<file path="src/rtl/dma_axi_rd_burst.sv">
`default_nettype none
// ============================================================================
// Module : dma_axi_rd_burst
// Brief  : AXI4 read DMA; splits one command into capped, 4 KB-safe INCR bursts.
// Rev    : 1.0
// ============================================================================
module dma_axi_rd_burst #(
  parameter int ADDR_W    = 32,
  parameter int DATA_W    = 32,
  parameter int LEN_W     = 8,
  parameter int CNT_W     = 16,
  parameter int MAX_BURST = 16,
  parameter int ID_W      = 1
) (
  input  logic              clk,
  input  logic              rst,
  input  logic              start,
  input  logic [ADDR_W-1:0] start_addr,
  input  logic [CNT_W-1:0]  num_beats,
  output logic              busy,
  output logic              done,
  output logic              error,
  output logic              out_valid,
  output logic [DATA_W-1:0] out_data,
  output logic              out_last,
  input  logic              out_ready,
  output logic [ID_W-1:0]   m_axi_arid,
  output logic              m_axi_arlock,
  output logic [3:0]        m_axi_arqos,
  output logic [3:0]        m_axi_arcache,
  output logic [2:0]        m_axi_arprot,
  output logic [ADDR_W-1:0] m_axi_araddr,
  output logic [LEN_W-1:0]  m_axi_arlen,
  output logic [2:0]        m_axi_arsize,
  output logic [1:0]        m_axi_arburst,
  output logic              m_axi_arvalid,
  input  logic              m_axi_arready,
  input  logic [DATA_W-1:0] m_axi_rdata,
  input  logic [1:0]        m_axi_rresp,
  input  logic              m_axi_rlast,
  input  logic              m_axi_rvalid,
  output logic              m_axi_rready
);
  localparam int SIZE   = $clog2(DATA_W / 8);
  localparam int BCNT_W = $clog2(MAX_BURST) + 1;
  localparam int CMP_W  = (CNT_W > 13) ? CNT_W : 13;
  localparam logic [ADDR_W-1:0] ALIGN_MASK = ~ADDR_W'((1 << SIZE) - 1);

  typedef enum logic [1:0] {
    S_IDLE = 2'd0,
    S_ADDR = 2'd1,
    S_DATA = 2'd2
  } state_t;

  state_t              r_state, w_state_nxt;
  logic [ADDR_W-1:0]   r_addr;
  logic [CNT_W-1:0]    r_remaining;
  logic [BCNT_W-1:0]   r_blen;
  logic [BCNT_W-1:0]   r_beat;
  logic [ADDR_W-1:0]   r_araddr;
  logic [LEN_W-1:0]    r_arlen;
  logic                r_arvalid;
  logic                r_done;
  logic                r_error;

  logic                w_beat_acc;
  logic                w_burst_last;
  logic [ADDR_W-1:0]   w_base_addr;
  logic [CNT_W-1:0]    w_base_rem;
  logic [12:0]         w_to_bound;
  logic [CMP_W-1:0]    w_min;
  logic [BCNT_W-1:0]   w_blen_nxt;

  assign w_beat_acc   = (r_state == S_DATA) && m_axi_rvalid && out_ready;
  assign w_burst_last = (r_beat == r_blen - 1'b1);

  // Address/remaining for the burst about to be issued: the new command in
  // IDLE, otherwise the position just past the burst now completing.
  always_comb begin
    w_base_addr = (r_state == S_IDLE) ? (start_addr & ALIGN_MASK)
                                      : r_addr + (ADDR_W'(r_blen) << SIZE);
    w_base_rem  = (r_state == S_IDLE) ? num_beats : r_remaining - CNT_W'(r_blen);
    w_to_bound  = (13'd4096 - {1'b0, w_base_addr[11:0]}) >> SIZE;
    w_min       = CMP_W'(MAX_BURST);
    if (CMP_W'(w_to_bound) < w_min) w_min = CMP_W'(w_to_bound);
    if (CMP_W'(w_base_rem) < w_min) w_min = CMP_W'(w_base_rem);
    w_blen_nxt  = BCNT_W'(w_min);
  end

  always_ff @(posedge clk or posedge rst) begin
    if (rst) r_state <= S_IDLE;
    else     r_state <= w_state_nxt;
  end

  always_comb begin
    w_state_nxt = r_state;
    case (r_state)
      S_IDLE: if (start && (num_beats != '0)) w_state_nxt = S_ADDR;
      S_ADDR: if (m_axi_arready) w_state_nxt = S_DATA;
      S_DATA: if (w_beat_acc && w_burst_last)
                w_state_nxt = (w_base_rem == '0) ? S_IDLE : S_ADDR;
      default: w_state_nxt = S_IDLE;
    endcase
  end

  always_ff @(posedge clk or posedge rst) begin
    if (rst) begin
      r_addr      <= '0;
      r_remaining <= '0;
      r_blen      <= '0;
      r_beat      <= '0;
      r_araddr    <= '0;
      r_arlen     <= '0;
      r_arvalid   <= 1'b0;
      r_done      <= 1'b0;
      r_error     <= 1'b0;
    end else begin
      r_done <= 1'b0;
      case (r_state)
        S_IDLE: begin
          if (start) begin
            r_error <= 1'b0;
            if (num_beats == '0) begin
              r_done <= 1'b1;
            end else begin
              r_addr      <= w_base_addr;
              r_remaining <= num_beats;
              r_blen      <= w_blen_nxt;
              r_beat      <= '0;
              r_araddr    <= w_base_addr;
              r_arlen     <= LEN_W'(w_blen_nxt - 1'b1);
              r_arvalid   <= 1'b1;
            end
          end
        end
        S_ADDR: if (m_axi_arready) r_arvalid <= 1'b0;
        S_DATA: begin
          if (w_beat_acc) begin
            r_beat <= r_beat + 1'b1;
            if ((m_axi_rresp != 2'b00) || (m_axi_rlast != w_burst_last)) r_error <= 1'b1;
            // Burst ends by beat count regardless of what rlast claimed.
            if (w_burst_last) begin
              r_addr      <= w_base_addr;
              r_remaining <= w_base_rem;
              r_beat      <= '0;
              if (w_base_rem == '0) begin
                r_done <= 1'b1;
              end else begin
                r_blen    <= w_blen_nxt;
                r_araddr  <= w_base_addr;
                r_arlen   <= LEN_W'(w_blen_nxt - 1'b1);
                r_arvalid <= 1'b1;
              end
            end
          end
        end
        default: r_arvalid <= 1'b0;
      endcase
    end
  end

  assign busy          = (r_state != S_IDLE);
  assign done          = r_done;
  assign error         = r_error;
  assign out_valid     = (r_state == S_DATA) && m_axi_rvalid;
  assign out_data      = m_axi_rdata;
  assign out_last      = out_valid && w_burst_last && (r_remaining == CNT_W'(r_blen));
  assign m_axi_rready  = (r_state == S_DATA) && out_ready;
  assign m_axi_arid    = '0;
  assign m_axi_arlock  = 1'b0;
  assign m_axi_arqos   = 4'h0;
  assign m_axi_arcache = 4'h2;
  assign m_axi_arprot  = 3'b010;
  assign m_axi_araddr  = r_araddr;
  assign m_axi_arlen   = r_arlen;
  assign m_axi_arsize  = 3'(SIZE);
  assign m_axi_arburst = 2'b01;
  assign m_axi_arvalid = r_arvalid;
endmodule
`default_nettype wire

</file>
<file path="config.mk">
export PLATFORM = ihp-sg13g2
export DESIGN_NAME = dma_axi_rd_burst
export DESIGN_NICKNAME = d
export VERILOG_FILES = /design/src/rtl/dma_axi_rd_burst.sv
export SDC_FILE = /design/constraint.sdc
export NUM_CORES = 1
export LEC_CHECK = 0
export ABC_AREA = 1
export BUFFER_PORTS_ARGS = -buffer_cell sg13g2_buf_2
export CAP_MARGIN = 10
export CELL_PAD_IN_SITES_DETAIL_PLACEMENT = 1
export CELL_PAD_IN_SITES_GLOBAL_PLACEMENT = 1
export CORE_ASPECT_RATIO = 1.25
export CORE_MARGIN = 20
export CORE_UTILIZATION = 41
export DETAILED_ROUTE_END_ITERATION = 10
export MAX_ROUTING_LAYER = Metal4
export PLACE_DENSITY_LB_ADDON = 0.1
export SLEW_MARGIN = 20
export SYNTH_ARGS = -nofsm -noshare
export SYNTH_HDL_FRONTEND = slang
export SYNTH_SLANG_ARGS = --single-unit
</file>
<file path="constraint.sdc">
create_clock -name clk -period 3.3 [get_ports clk]
set_input_delay 0 -clock clk [delete_from_list [all_inputs] [get_ports clk]]
set_output_delay 0 -clock clk [all_outputs]
set_load 0.03 [all_outputs]
</file>
<file path="ihp-sg13g2_excerpts/config.mk">
# Excerpt of ihp-sg13g2/config.mk
# The design's config.mk overrides what is set with ?=.
export DONT_USE_CELLS += \
sg13g2_lgcp_1 \
sg13g2_sighold \
sg13g2_slgcp_1 \
sg13g2_dfrbp_2
export IO_PLACER_V ?= Metal2
export IO_PLACER_H ?= Metal3
export CORE_MARGIN ?= 17.5
export PLACE_DENSITY ?= 0.65
export MIN_ROUTING_LAYER    ?= Metal2
export MAX_ROUTING_LAYER    ?= Metal5
</file>
<file path="ihp-sg13g2_excerpts/tech.lef">
# Excerpt of ihp-sg13g2/lef/sg13g2_tech.lef
LAYER Metal1
  TYPE ROUTING ;
  DIRECTION HORIZONTAL ;
  PITCH 0.42 ;
  WIDTH 0.16 ;
END Metal1
LAYER Metal2
  TYPE ROUTING ;
  DIRECTION VERTICAL ;
  PITCH 0.48 ;
  WIDTH 0.20 ;
END Metal2
LAYER Metal3
  TYPE ROUTING ;
  DIRECTION HORIZONTAL ;
  PITCH 0.42 ;
  WIDTH 0.20 ;
END Metal3
LAYER Metal4
  TYPE ROUTING ;
  DIRECTION VERTICAL ;
  PITCH 0.48 ;
  WIDTH 0.20 ;
END Metal4
LAYER Metal5
  TYPE ROUTING ;
  DIRECTION HORIZONTAL ;
  PITCH 0.42 ;
  WIDTH 0.20 ;
END Metal5
# Excerpt of ihp-sg13g2/lef/sg13g2_stdcell.lef
SITE CoreSite
  CLASS CORE ;
  SIZE 0.48 BY 3.78 ;
END CoreSite
</file>
<file path="ihp-sg13g2_excerpts/setRC.tcl">
# Excerpt of ihp-sg13g2/setRC.tcl
# Resistance in kohm and capacitance in pF, per um of wire. Final timing uses extracted values instead.
set_layer_rc -layer Metal2 -resistance 2.53519E-03 -capacitance 1.69121E-04
set_layer_rc -layer Metal3 -resistance 1.54329E-03 -capacitance 1.82832E-04
set_layer_rc -layer Metal4 -resistance 6.31424E-04 -capacitance 1.66454E-04
set_layer_rc -layer Metal5 -resistance 6.84051E-04 -capacitance 8.57431E-05
set_wire_rc -signal -resistance 2.07259E-03 -capacitance 1.73072E-04
set_wire_rc -clock -resistance 2.48603E-03 -capacitance 1.44812E-04
</file>
<file path="ihp-sg13g2_excerpts/cells.lib">
/* Excerpt of the cell library that the flow read, with its values unchanged. It holds, for a
   selection of cell families, the type with the most instances after synthesis (run 1). It also
   covers part of the worst setup path after layout (run 1). Delay tables are given for some arcs of
   that path. Where several tables fit an arc's edges, the slowest sets its delay; tables that set
   no delay on this path are left out. Everything else is left out. */
/* ihp-sg13g2/lib/sg13g2_stdcell_typ_1p20V_25C.lib */
library (sg13g2_stdcell_typ_1p20V_25C) {
  delay_model : table_lookup;
  capacitive_load_unit (1,pf);
  leakage_power_unit : "1pW";
  time_unit : "1ns";
  voltage_unit : "1V";
  input_threshold_pct_fall : 50;
  input_threshold_pct_rise : 50;
  nom_temperature : 25;
  nom_voltage : 1.2;
  output_threshold_pct_fall : 50;
  output_threshold_pct_rise : 50;
  slew_lower_threshold_pct_fall : 20;
  slew_lower_threshold_pct_rise : 20;
  slew_upper_threshold_pct_fall : 80;
  slew_upper_threshold_pct_rise : 80;
  operating_conditions (sg13g2_stdcell_typ_1p20V_25C) {
    process : 1;
    temperature : 25;
    voltage : 1.2;
  }
  lu_table_template (TIMING_DELAY_7x7ds1) {
    variable_1 : input_net_transition;
    variable_2 : total_output_net_capacitance;
  }
  cell (sg13g2_a21oi_1) {
    area : 9.072;
    pin (Y) {
      direction : "output";
      function : "!((A1*A2)+B1)";
      timing () {
        related_pin : "B1";
        timing_sense : negative_unate;
        timing_type : combinational;
        when : "(A1 * !A2)";
        cell_rise (TIMING_DELAY_7x7ds1) {
          index_1 ("0.0186, 0.0966, 0.174, 0.3294, 0.6408, 1.263, 2.5074");
          index_2 ("0.001, 0.0234, 0.039, 0.0648, 0.108, 0.18, 0.3");
          values ( \
            "0.0442518, 0.177882, 0.26846, 0.41776, 0.667508, 1.08338, 1.7764", \
            "0.0714742, 0.213119, 0.303945, 0.453705, 0.703854, 1.11994, 1.81422", \
            "0.0880628, 0.246723, 0.338496, 0.488213, 0.738568, 1.15557, 1.84807", \
            "0.110441, 0.306734, 0.407092, 0.56081, 0.811394, 1.22783, 1.92065", \
            "0.141166, 0.397947, 0.520893, 0.695059, 0.958079, 1.3774, 2.0701", \
            "0.181362, 0.523613, 0.681658, 0.900786, 1.2082, 1.66193, 2.36418", \
            "0.233712, 0.687653, 0.901985, 1.1898, 1.58521, 2.13159, 2.91669" \
          );
        }
      }
    }
    pin (A1) {
      direction : "input";
      capacitance : 0.00301392;
    }
    pin (A2) {
      direction : "input";
      capacitance : 0.00304949;
    }
    pin (B1) {
      direction : "input";
      capacitance : 0.00287829;
    }
  }
  cell (sg13g2_buf_1) {
    area : 7.2576;
    cell_leakage_power : 110.317;
    pin (X) {
      direction : "output";
      function : "A";
    }
    pin (A) {
      direction : "input";
      capacitance : 0.00226339;
    }
  }
  cell (sg13g2_dfrbpq_1) {
    area : 48.9888;
    cell_leakage_power : 510.516;
    pin (Q) {
      direction : "output";
      function : "IQ";
    }
    pin (CLK) {
      direction : "input";
      capacitance : 0.00276968;
    }
    pin (D) {
      direction : "input";
      capacitance : 0.00141962;
    }
    pin (RESET_B) {
      direction : "input";
      capacitance : 0.00508666;
    }
    ff (IQ,IQN) {
      clear : "RESET_B'";
      clocked_on : "CLK";
      next_state : "D";
    }
  }
  cell (sg13g2_inv_1) {
    area : 5.4432;
    cell_leakage_power : 63.0032;
    pin (Y) {
      direction : "output";
      function : "!(A)";
    }
    pin (A) {
      direction : "input";
      capacitance : 0.00286745;
    }
  }
  cell (sg13g2_nand2_1) {
    area : 7.2576;
    cell_leakage_power : 81.2456;
    pin (Y) {
      direction : "output";
      function : "!(A*B)";
    }
    pin (A) {
      direction : "input";
      capacitance : 0.00288593;
    }
    pin (B) {
      direction : "input";
      capacitance : 0.00297812;
    }
  }
  cell (sg13g2_nand3_1) {
    area : 9.072;
    pin (Y) {
      direction : "output";
      function : "!(A*B*C)";
      timing () {
        related_pin : "A";
        timing_sense : negative_unate;
        timing_type : combinational;
        cell_rise (TIMING_DELAY_7x7ds1) {
          index_1 ("0.0186, 0.0966, 0.174, 0.3294, 0.6408, 1.263, 2.5074");
          index_2 ("0.001, 0.0234, 0.039, 0.0648, 0.108, 0.18, 0.3");
          values ( \
            "0.0256186, 0.0893872, 0.132626, 0.204086, 0.323584, 0.523091, 0.854981", \
            "0.0492942, 0.132368, 0.176997, 0.248766, 0.368561, 0.568178, 0.900278", \
            "0.0610425, 0.166523, 0.216295, 0.290763, 0.410918, 0.610094, 0.942383", \
            "0.0764684, 0.219743, 0.282208, 0.3685, 0.496372, 0.6983, 1.03041", \
            "0.093772, 0.296743, 0.380926, 0.493789, 0.64748, 0.868578, 1.20932", \
            "0.109851, 0.394886, 0.516224, 0.669968, 0.874703, 1.14801, 1.53438", \
            "0.116703, 0.512206, 0.685813, 0.909425, 1.19502, 1.56868, 2.06045" \
          );
        }
      }
    }
    pin (A) {
      direction : "input";
      capacitance : 0.00287977;
    }
    pin (B) {
      direction : "input";
      capacitance : 0.00300949;
    }
    pin (C) {
      direction : "input";
      capacitance : 0.00297917;
    }
  }
  cell (sg13g2_nor2_1) {
    area : 7.2576;
    cell_leakage_power : 82.9235;
    pin (Y) {
      direction : "output";
      function : "!(A+B)";
    }
    pin (A) {
      direction : "input";
      capacitance : 0.00304068;
    }
    pin (B) {
      direction : "input";
      capacitance : 0.00291906;
    }
  }
}
</file>
## After elaboration in Yosys (flattened, before gate mapping)

Cells that the tools add are included.

| word-level totals | value |
|---|---|
| register bits | 103 |
| output and inout port bits | 97 |
| word-level logic and storage cells | 110 |

| operators by class | value |
|---|---|
| add/sub/neg operators | 6 |
| magnitude comparators | 2 |
| eq/ne operators | 14 |
| multiplexer cells | 57 |
| reductions and logical operators | 21 |

Operator list:

| operator | number |
|---|---|
| 32-bit 2-to-1 mux | 8 |
| 32-bit case mux with 2 select lines | 2 |
| 16-bit 2-to-1 mux | 5 |
| 5-bit 2-to-1 mux | 10 |
| 8-bit 2-to-1 mux | 5 |
| 32-bit by 7-bit adder with 32-bit output | 1 |
| 16-bit logical NOT | 2 |
| 16-bit case mux with 2 select lines | 1 |
| 5-bit case mux with 2 select lines | 2 |
| 16-bit by 5-bit == test with 1-bit output | 1 |
| 16-bit by 11-bit less-than comparator with 1-bit output | 1 |
| 8-bit case mux with 2 select lines | 1 |
| 16-bit nonzero test | 1 |
| 16-bit by 5-bit subtractor with 16-bit output | 1 |
| 1-bit 2-to-1 mux | 15 |
| 13-bit by 12-bit subtractor with 13-bit output, first input constant | 1 |
| 2-bit != test, second input constant | 6 |
| 6-bit AND reduction | 2 |
| 11-bit by 5-bit less-than comparator with 1-bit output, second input constant | 1 |
| 11-bit 2-to-1 mux | 1 |
| 4-bit AND reduction | 2 |
| 1-bit logical AND | 7 |
| 2-bit 2-to-1 mux | 3 |
| 2-bit by 1-bit != test with 1-bit output, second input constant | 3 |
| other kinds (15) | 18 |

## Longest topological paths before layout

Gate-level depths: netlist (run 1).

| depth | value |
|---|---|
| word-level depth | 12 |
| gate-level depth with buffers | 33 |
| mapped depth without buffers | 31 |

## Worst setup path before layout (run 1)

Ideal clock, no wire load.

| timing | value |
|---|---|
| path type | reg-to-reg |
| start point | reg r_blen[0] |
| end point | reg r_addr[31] |
| setup time | 0.118 ns |
| arrival | 2.529 ns |
| required time | 3.182 ns |
| setup slack | 0.654 ns |
| cell stages (with the launch flop) | 22 |
| buffers on the path | 1 |
| path through | dfrbpq_1 -> buf_8 -> nand2_2 -> o21ai_1 -> nand2_2 -> nand3_1 -> nand3_1 -> nand2_2 -> nand4_1 -> nor3_2 -> nand4_1 -> nor3_2 -> nand4_1 -> nor3_2 -> nand4_1 -> nor3_2 -> nand2_2 -> nor2_2 -> nand3_1 -> nand3_1 -> nand3_1 -> nand2_1 |

| on the way | value |
|---|---|
| longest elaborated chain between the ends | 5 |

Ends and longest elaborated chain:

| item | line | RTL |
|---|---|---|
| start: declaration | 58 | `logic [BCNT_W-1:0] r_blen;` |
| start signal: assignment | 128 | `r_blen <= w_blen_nxt;` |
| start signal: assignment | 149 | `r_blen <= w_blen_nxt;` |
| 32-bit by 7-bit adder with 32-bit output | 81 | `: r_addr + (ADDR_W'(r_blen) << SIZE);` |
| 32-bit 2-to-1 mux | 80 | `w_base_addr = (r_state == S_IDLE) ? (start_addr & ALIGN_MASK)` |
| 32-bit 2-to-1 mux, on equally long branches | 142, 123 |  |
| 32-bit 2-to-1 mux, on equally long branches | 138, 121 |  |
| 32-bit case mux with 2 select lines | 119 | `case (r_state)` |
| end signal: assignment | 126 | `r_addr <= w_base_addr;` |
| end signal: assignment | 143 | `r_addr <= w_base_addr;` |
| end: declaration | 56 | `logic [ADDR_W-1:0] r_addr;` |

Parallel ways exist; a longest one is shown, timed or not. The select of a mux whose other input is x is not followed.
A chain may end at the register's enable or synchronous reset.

## Worst setup path in the final report (run 1)

| timing | value |
|---|---|
| start point | reg r_blen[1] |
| end point | reg r_done (netlist: done) |

| on the way | value |
|---|---|
| longest elaborated chain between the ends | 7 |

Ends and longest elaborated chain:

| item | line | RTL |
|---|---|---|
| 16-bit by 5-bit subtractor with 16-bit output | 82 | `w_base_rem = (r_state == S_IDLE) ? num_beats : r_remaining - CNT_W'(r_blen);` |
| 16-bit 2-to-1 mux | 82 |  |
| 16-bit logical NOT | 146 | `if (w_base_rem == '0) begin` |
| 1-bit 2-to-1 mux | 146 |  |
| 1-bit 2-to-1 mux * | 142 | `if (w_burst_last) begin` |
| 1-bit 2-to-1 mux * | 138 | `if (w_beat_acc) begin` |
| 1-bit case mux with 2 select lines * | 119 |  |
| end signal: assignment | 118 | `r_done <= 1'b0;` |
| end signal: assignment | 124 | `r_done <= 1'b1;` |
| end signal: assignment | 147 | `r_done <= 1'b1;` |
| end: declaration | 63 | `logic r_done;` |

Every way passes the cells marked *; elsewhere a longest branch is shown, timed or not.

## The excerpt's cells in the synthesized netlist (run 1)

Cells by type:

| library cell | number | area (sq um) |
|---|---|---|
| nand2_1 | 130 | 943.5 |
| dfrbpq_1 | 100 | 4898.9 |
| buf_1 | 82 | 595.1 |
| nor2_1 | 77 | 558.8 |
| inv_1 | 77 | 419.1 |
| a21oi_1 | 68 | 616.9 |
| nand3_1 | 28 | 254.0 |
| other types (24) | 234 | 2588.8 |
| total | 796 | 10875.2 |

## Worst setup path after layout (run 1), arc by arc

Loads are pin plus wire capacitance. Wire resistance can move a delay away from a plain table lookup.

| launch | value |
|---|---|
| path type | reg-to-reg |
| launch clock arrival | 0.2970 ns |

Arc by arc:

| library cell | pins | transitions | wire delay to the input (ns) | input slew (ns) | fanout | output load (pF) | arc delay (ns) |
|---|---|---|---|---|---|---|---|
| dfrbpq_2 | CLK -> Q | rise -> rise | 0.0000 | 0.0304 | 4 | 0.0359 | 0.2275 |
| xor2_1 | B -> X | rise -> rise | 0.0003 | 0.0833 | 3 | 0.0139 | 0.1757 |
| nor2_1 | B -> Y | rise -> fall | 0.0002 | 0.1392 | 1 | 0.0042 | 0.0620 |
| a21oi_1 | B1 -> Y | fall -> rise | 0.0000 | 0.0414 | 2 | 0.0100 | 0.1066 |
| nand2_1 | A -> Y | rise -> fall | 0.0001 | 0.1074 | 2 | 0.0094 | 0.0982 |
| nand3_1 | A -> Y | fall -> rise | 0.0001 | 0.0767 | 2 | 0.0088 | 0.0705 |
| nand3_1 | A -> Y | rise -> fall | 0.0001 | 0.0650 | 1 | 0.0039 | 0.0777 |
| nand2_1 | A -> Y | fall -> rise | 0.0000 | 0.0630 | 3 | 0.0276 | 0.1226 |
| nand2_2 | A -> Y | rise -> fall | 0.0009 | 0.1255 | 4 | 0.0167 | 0.0977 |
| nor2_1 | B -> Y | fall -> rise | 0.0002 | 0.0988 | 2 | 0.0079 | 0.1035 |
| inv_1 | A -> Y | rise -> fall | 0.0000 | 0.0921 | 4 | 0.0192 | 0.1005 |
| nor3_2 | C -> Y | fall -> rise | 0.0002 | 0.0810 | 2 | 0.0094 | 0.1037 |
| nor2_1 | B -> Y | rise -> fall | 0.0001 | 0.1000 | 1 | 0.0047 | 0.0564 |
| nor2_1 | B -> Y | fall -> rise | 0.0000 | 0.0364 | 2 | 0.0093 | 0.0909 |
| nand4_1 | B -> Y | rise -> fall | 0.0001 | 0.0956 | 1 | 0.0068 | 0.1447 |
| a21oi_2 | A1 -> Y | fall -> rise | 0.0001 | 0.1141 | 2 | 0.0136 | 0.1106 |
| nand4_1 | A -> Y | rise -> fall | 0.0002 | 0.0924 | 1 | 0.0063 | 0.1256 |
| inv_1 | A -> Y | fall -> rise | 0.0001 | 0.1236 | 2 | 0.0114 | 0.0875 |
| nand4_1 | A -> Y | rise -> fall | 0.0001 | 0.0711 | 1 | 0.0033 | 0.0938 |
| dlygate4sd3_1 | A -> X | fall -> fall | 0.0000 | 0.0821 | 1 | 0.0049 | 0.4076 |
| o21ai_1 | B1 -> Y | fall -> rise | 0.0001 | 0.0421 | 1 | 0.0028 | 0.0402 |
| dlygate4sd3_1 | A -> X | rise -> rise | 0.0000 | 0.0946 | 1 | 0.0030 | 0.3917 |

| end of the path | value |
|---|---|
| arrival | 3.1952 ns |
| required time | 3.4828 ns |
| setup slack | 0.2876 ns |

==> impl_metrics.csv, run 1 <==
group,metric,value,unit
run_status,run_status,"finished, violations left",
run_status,failing_checks,"hold timing, fanout limit",
floorplanning,starting_density_of_the_core,42.1,%
floorplanning,die_w,186,um
final_layout,fin_area,13300,um2
power,worst_ir_drop_vdd,0.00790,V
timing,final-hold-violation-count,1,
synthesis,cell_count_after_synthesis,796,
final_layout,fin_nets,1045,
setup_path,timing.critical_path.buf_inv,4,
timing,worst_slew_margin_rel,85.7,%
synthesis,ys.flop_type,"sg13g2_dfrbpq_1",
global_route,antenna_found_initial,0,
setup_path,r2r_setup_slack,0.29,ns
place,port-buffer-count,101,
synthesis,avgSynthCellArea,13.7,um2
timing,final_period_minus_worst_setup_slack,3.01,ns
setup_path,path_max_fanout,4,
setup_path,worstRegToRegCells,21,
power,cellLeakagePower,768,nW
detailed_routing,postRouteAntennaNets,0,
setup_path,worstSetupPathType,"reg2reg",
floorplanning,placeableCoreArea,25800,um2
floorplanning,die_area,41200,um2
synthesis,synthesis.yosys.warnings,1,
timing,layout_setup_ws,0.288,ns
final_layout,layout.cells.non_filler,966,
timing,setup_viol_count_final,0,
setup_path,timing.critical_path.slowest_cell_delay,0.41,ns
detailed_routing,detailedRoute.firstIterationViolations,236,
synthesis,synth_top_cell_area_share,45.0,%
setup_path,crit_family,"simple AND/OR/NAND/NOR gates",
synthesis,netlist_top_cells_area,"sg13g2_dfrbpq_1 (45%), sg13g2_nand2_1 (8.7%), sg13g2_o21ai_1 (5.8%)",
clock_tree,cts-htree-levels,4,
clock_tree,clk_latency,0.30,ns
hold_path,timing.hold.worst.class,"in2reg",
global_route,first_pass_grt_wire_length,40800,um
clock_tree,cts-buffers-inserted,17,
setup_path,critical_path.most_common_cell,"sg13g2_nor2_1",
timing,final_max_slew_viol_count,0,
setup_path,path_depth,21,
detailed_routing,wl,26100,um
clock_tree,cts_num_sinks,100,
clock_tree,cts.reportedPaths.clkPinSlew,0.03,ns
detailed_routing,dr_total_vias,5647,
final_layout,filler_cells,1850,
synthesis,synth_common_cells,"sg13g2_nand2_1 (130), sg13g2_dfrbpq_1 (100), sg13g2_buf_1 (82), sg13g2_inv_1 (77), sg13g2_nor2_1 (77)",
global_route,gr-total-overflow,0,
synthesis,synth-seq-cells,100,
power,powerDensity,493,nW/um2
floorplanning,rows,47,
synthesis,post_synth_num_cell_types,31,
setup_path,timing.critical_path.required,3.48,ns
place,dp.cells,893,
clock_tree,cts_tree,"done",
floorplanning,floorplan.tapcells,0,
final_layout,antenna_cell_count,0,
final_layout,final_core_utilization,51.4,%
timing,clock-skew-final,0.00490,ns
setup_path,cp_slowest_cell,"sg13g2_dlygate4sd3_1",
detailed_routing,metal3_wirelength,11100,um
timing,fmax,0.332,GHz
detailed_routing,metal4RoutedLength,340,um
synthesis,synth.yosys.seq_area_share,45.0,%
timing,worstMarginPinSlew,0.358,ns
clock_tree,cts_root_buffer,"sg13g2_buf_8",
floorplanning,num_io_pins,186,
timing,pins_over_their_fanout_limit,1,
detailed_routing,detail_route.first_pass.iterations,4,
place,place_hpwl,20500,um
timing,min_period_over_period,91.3,%
setup_path,cell_by_cell_trace_of_the_critical_path,"xor2_1 -> nor2_1 -> a21oi_1 -> nand2_1 -> nand3_1 -> nand3_1 -> nand2_1 -> nand2_2 -> nor2_1 -> inv_1 -> nor3_2 -> nor2_1 -> nor2_1 -> nand4_1 -> a21oi_2 -> nand4_1 -> inv_1 -> nand4_1 -> dlygate4sd3_1 -> o21ai_1 -> dlygate4sd3_1",
final_layout,drive_above_1_share,14.6,%
final_layout,area_delta_synth_final,22.2,%
detailed_routing,route.detailed.drc,0,
detailed_routing,vias_per_cell,5.85,
flow_run,maxCapViolCount,0,
floorplanning,dieHeight,222,um
place,place_congestion,0.662,
hold_path,whs_path_depth,3,
global_route,global_route.usage.total,11.9,%
global_route,largest_net_degree_at_the_start_of_global_routing,17,
synthesis,total_standard_cell_area_after_synthesis,10900,um2
timing,worst_hold_slack_after_final_layout,-0.0000430,ns
place,placement.cell_area,11800,um2
detailed_routing,avgRoutedWirePerCell,27.0,um
detailed_routing,wire_length_the_detailed_router_placed_on_metal2,14600,um
setup_path,worstSetupStartpointType,"flip-flop",
synthesis,post-synth-top-area-cell,"sg13g2_dfrbpq_1",
place,placement.setup.worst_slack,0.245,ns
timing,setup_total_negative_slack,0,ns
setup_path,kind_of_end_point_of_the_critical_path,"flip-flop",
global_route,first_global_vias,6131,
setup_path,crit_arrival,3.20,ns
clock_tree,clock_path_buffers,2,
synthesis,synthMostInstantiatedCell,"sg13g2_nand2_1",
[path summary, 6_finish.rpt]
| path | start | endpoint |
|---|---|---|
| min reg2reg | r_addr[1]$_DFFE_PP0P_ | r_addr[1]$_DFFE_PP0P_ |
| min in group asynchronous | rst | m_axi_araddr[18]$_DFFE_PP0P_ |
| max | r_blen[1]$_DFFE_PP0P_ | done$_DFF_PP0_ |
| max reg2reg | r_blen[1]$_DFFE_PP0P_ | done$_DFF_PP0_ |
| min | start_addr[27] | r_addr[27]$_DFFE_PP0P_ |
| max in group asynchronous | rst | m_axi_araddr[30]$_DFFE_PP0P_ |
[registers in the layout, indices dropped and copies added, names as in the netlist]
register       flops
done               1
r_state            2
m_axi_arvalid      1
r_addr            32
m_axi_arlen        5
r_blen             5
r_remaining       16
r_beat             5
error              1
m_axi_araddr      32
[cell usage in the layout (no fill, tap or decap), types with 23 or more instances in the layout]
cell type | synthesis | layout
sg13g2_nand2_1 | 130 | 129
sg13g2_buf_2 | 3 | 104
sg13g2_dfrbpq_1 | 100 | 99
sg13g2_inv_1 | 77 | 89
sg13g2_nor2_1 | 77 | 75
sg13g2_o21ai_1 | 69 | 69
sg13g2_a21oi_1 | 68 | 67
sg13g2_buf_1 | 82 | 65
sg13g2_dlygate4sd3_1 | 0 | 39
sg13g2_nand3_1 | 28 | 28
sg13g2_xnor2_1 | 26 | 26
sg13g2_nand2b_1 | 23 | 23
sg13g2_nor3_1 | 24 | 23
[logic make-up (layout without fill, tap and decap cells)]
logic type,Yosys count,in the layout,synth area share (%)
XOR/XNOR,31,31,4.14
AO/OA/AOI/OAI,155,155,13.4
AND/OR/NAND/NOR,329,329,24.9
buffers and inverters,164,318,9.93
flip-flops,100,100,45.0
other,2,18,0.133
multiplexers,15,15,2.50
[stage by stage]
step / total power, mW / hold slack [ns]
floorplan: 4.57 / 0.105
global placement: 5.30 / 0.000120
detailed placement: 5.39 / 0.000120
CTS: 6.58 / 0.000120
global route: 7.02 / 0.000205
finish: 6.56 / -0.0000430
[tightest hold or removal path, delay by kind of cell]
family,cells,cell delay (ns)
buffers and inverters,1,0.06
AO/OA/AOI/OAI,2,0.17
[where the power goes]
group | switching, mW | internal [mW]
clock network | 0.386 | 0.737
logic | 1.75 | 1.02
registers | 0.238 | 2.43
total | 2.37 | 4.18
[per-layer routing]
layer / vias to the layer above / part of all wire, % / GRT usage, %
Metal1: 2932 / - / -
Metal3: 81 / 43 / 13.1
Metal4: 0 / 1.3 / 0.241
Metal5: - / 0 / -
Metal2: 2634 / 56 / 22.2
[area by class of cell]
| type | instances | area, um2 | share of cell area [%] |
|---|---|---|---|
| Sequential cell | 100 | 4900 | 36.9 |
| Inverter | 77 | 419 | 3.15 |
| Clock buffer | 17 | 749 | 5.64 |
| Clock inverter | 12 | 65.3 | 0.491 |
| Timing Repair Buffer | 212 | 2120 | 15.9 |
| Tie cell | 18 | 131 | 0.983 |
| Multi-Input combinational cell | 530 | 4910 | 36.9 |
[what timing repair did]
action                     in CTS  in global routing
resized for setup               0                  6
hold buffers                   39                  0
setup buffers                   0                  5
setup endpoints to repair       0                 33
hold endpoints to repair       54                  0
No activity file was read; power rests on OpenSTA's default activity.
==> run 2, diff against run 1 <==
Settings changed: REMOVE_ABC_BUFFERS set to 1.
==> run 2 against run 1 <==
Effect of this change: the flow finishes with violations (fanout limit); sequential share of layout area fell by 0.057 points; final cell count fell by 0.10%; non-clock buffer count fell by 1; count of clock-buffer cells in the layout did not move; first-iteration DRC count rose by 4.2%; hold slack barely moved; critical path depth rose by 1; critical endpoint is now m_axi_araddr[31]$_DFFE_PP0P_.
==> impl_metrics.csv, run 2 (synthesized netlist as in run 1, its figures left out) <==
group,metric,value,unit
detailed_routing,detail_route.first_pass.iterations,6,
timing,setup_total_negative_slack,0,ns
floorplanning,die_w,186,um
floorplanning,starting_density_of_the_core,42.1,%
hold_path,timing.hold.worst.class,"in2out",
run_status,failing_checks,"fanout limit",
final_layout,area_delta_synth_final,22.4,%
setup_path,worstSetupPathType,"reg2reg",
clock_tree,cts_tree,"done",
final_layout,filler_cells,1822,
global_route,first_global_vias,6134,
timing,worst_slew_margin_rel,87.7,%
detailed_routing,vias_per_cell,5.91,
floorplanning,dieHeight,222,um
detailed_routing,dr_total_vias,5701,
global_route,largest_net_degree_at_the_start_of_global_routing,17,
clock_tree,clock_path_buffers,2,
floorplanning,num_io_pins,186,
power,powerDensity,490,nW/um2
global_route,global_route.usage.total,12.2,%
floorplanning,rows,47,
clock_tree,cts-buffers-inserted,17,
timing,worst_hold_slack_after_final_layout,0.000435,ns
global_route,first_pass_grt_wire_length,41600,um
floorplanning,die_area,41200,um2
setup_path,kind_of_end_point_of_the_critical_path,"flip-flop",
final_layout,final_common_cell,"sg13g2_nand2_1",
timing,pins_over_their_fanout_limit,1,
detailed_routing,wl,26800,um
global_route,antenna_found_initial,0,
setup_path,crit_arrival,3.15,ns
detailed_routing,detailedRoute.firstIterationViolations,246,
setup_path,worstSetupStartpointType,"flip-flop",
clock_tree,clk_latency,0.31,ns
final_layout,layout.cells.non_filler,965,
timing,fmax,0.337,GHz
timing,worstMarginPinSlew,0.308,ns
setup_path,path_max_fanout,7,
timing,rsz_0062_raised_after_global_routing,"true",
final_layout,mostFrequentLayoutCells,"sg13g2_nand2_1 (128), sg13g2_buf_2 (105), sg13g2_dfrbpq_1 (98), sg13g2_inv_1 (89), sg13g2_nor2_1 (77)",
run_status,run_status,"finished, violations left",
final_layout,fin_nets,1044,
final_layout,final_core_utilization,51.5,%
floorplanning,floorplan.tapcells,0,
place,place_congestion,0.679,
clock_tree,cts.reportedPaths.clkPinSlew,0.03,ns
power,cellLeakagePower,774,nW
detailed_routing,postRouteAntennaNets,0,
place,placement.cell_area,11700,um2
setup_path,timing.critical_path.required,3.49,ns
timing,setup_viol_count_final,0,
timing,final_max_slew_viol_count,0,
final_layout,drive_above_1_share,14.5,%
power,worst_ir_drop_vdd,0.0101,V
clock_tree,cts_root_buffer,"sg13g2_buf_8",
flow_run,maxCapViolCount,0,
final_layout,antenna_cell_count,0,
clock_tree,cts_num_sinks,100,
clock_tree,cts-htree-levels,4,
final_layout,fin_area,13300,um2
timing,final-hold-violation-count,0,
global_route,gr-total-overflow,0,
timing,clock-skew-final,0.00834,ns
place,place_hpwl,21200,um
place,port-buffer-count,101,
detailed_routing,route.detailed.drc,0,
timing,final_period_minus_worst_setup_slack,2.97,ns
floorplanning,placeableCoreArea,25800,um2
detailed_routing,avgRoutedWirePerCell,27.8,um
place,dp.cells,887,
timing,min_period_over_period,89.9,%
## run 2: cell types whose count changed in the layout (fill, tap and decap cells not counted), moves of 2 or more
cell,delta
sg13g2_buf_1,-7
sg13g2_dlygate4sd3_1,+5
sg13g2_nor2_1,+2
sg13g2_nor2_2,-2
## run 2: worst max-delay path: stages, from the launching register on
cell and delay [ns]:
sg13g2_dfrbpq_2 0.24, sg13g2_nand2_2 0.08, sg13g2_o21ai_1 0.18, sg13g2_nand2_2 0.08
sg13g2_nand3_1 0.06, sg13g2_nand3_1 0.09, sg13g2_nand2_2 0.07, sg13g2_nand4_1 0.12
sg13g2_buf_4 0.12, sg13g2_nor3_2 0.12, sg13g2_nand4_1 0.12, sg13g2_buf_2 0.14
sg13g2_nor3_2 0.09, sg13g2_nand4_1 0.20, sg13g2_nor3_2 0.12, sg13g2_nand4_1 0.23
sg13g2_nor3_2 0.25, sg13g2_nand2_2 0.13, sg13g2_nor2_2 0.10, sg13g2_nand3_1 0.09
sg13g2_nand3_1 0.07, sg13g2_nand3_1 0.09, sg13g2_nand2_1 0.04
## run 2: final cells by class
cell class | count | area [um2] | share of cell area, %
tie cells | 18 | 131 | 0.981
flip-flops and latches | 100 | 4900 | 36.8
multi-input cells | 530 | 4890 | 36.7
repair buffers | 211 | 2160 | 16.2
inverters | 77 | 419 | 3.15
clock inverters | 12 | 65.3 | 0.491
clock buffers | 17 | 749 | 5.63
## run 2: per-layer routing
metal / wire, um / vias to the layer above / global-route usage (%)
Metal1: - / 2946 / -
Metal2: 14400 / 2703 / 22.0
Metal3: 12200 / 52 / 14.1
Metal4: 201 / 0 / 0.0437
Metal5: 0 / - / -
## run 2: worst paths after layout
| kind | start | endpoint | slack [ns] | depth (start not counted) |
|---|---|---|---|---|
| hold / removal | m_axi_rdata[1] | out_data[1] | 0.0004 | 0 |
| hold reg to reg | r_addr[1]$_DFFE_PP0P_ | r_addr[1]$_DFFE_PP0P_ | 0.29 | 2 |
| min in group asynchronous | rst | m_axi_araddr[18]$_DFFE_PP0P_ | 0.02 | 2 |
| setup reg to reg | r_blen[0]$_DFFE_PP0P_ | m_axi_araddr[31]$_DFFE_PP0P_ | 0.33 | 22 |
| max in group asynchronous | rst | r_addr[9]$_DFFE_PP0P_ | 2.45 | 5 |
| setup / recovery | r_blen[0]$_DFFE_PP0P_ | m_axi_araddr[31]$_DFFE_PP0P_ | 0.33 | 22 |
## run 2: metrics by stage
| stage | power [mW] | setup slack [ns] |
|---|---|---|
| 3_3_place_gp | 5.27 | 0.215 |
| 5_1_grt | 6.99 | -0.0511 |
| 4_1_cts | 6.56 | 0.0462 |
| 3_5_place_dp | 5.37 | 0.0553 |
| 6_report | 6.53 | 0.333 |
| 2_1_floorplan | 4.48 | -2.03 |
## run 2: what timing repair did
action | in CTS | in global routing
setup buffers | 0 | 5
hold endpoints to repair | 63 | 0
gates resized for setup | 0 | 4
hold buffers | 44 | 0
setup endpoints to repair | 0 | 44
## run 2: power by group
group          switching [mW]  internal [mW]
clock network           0.385          0.737
registers               0.250           2.43
logic                    1.71           1.02
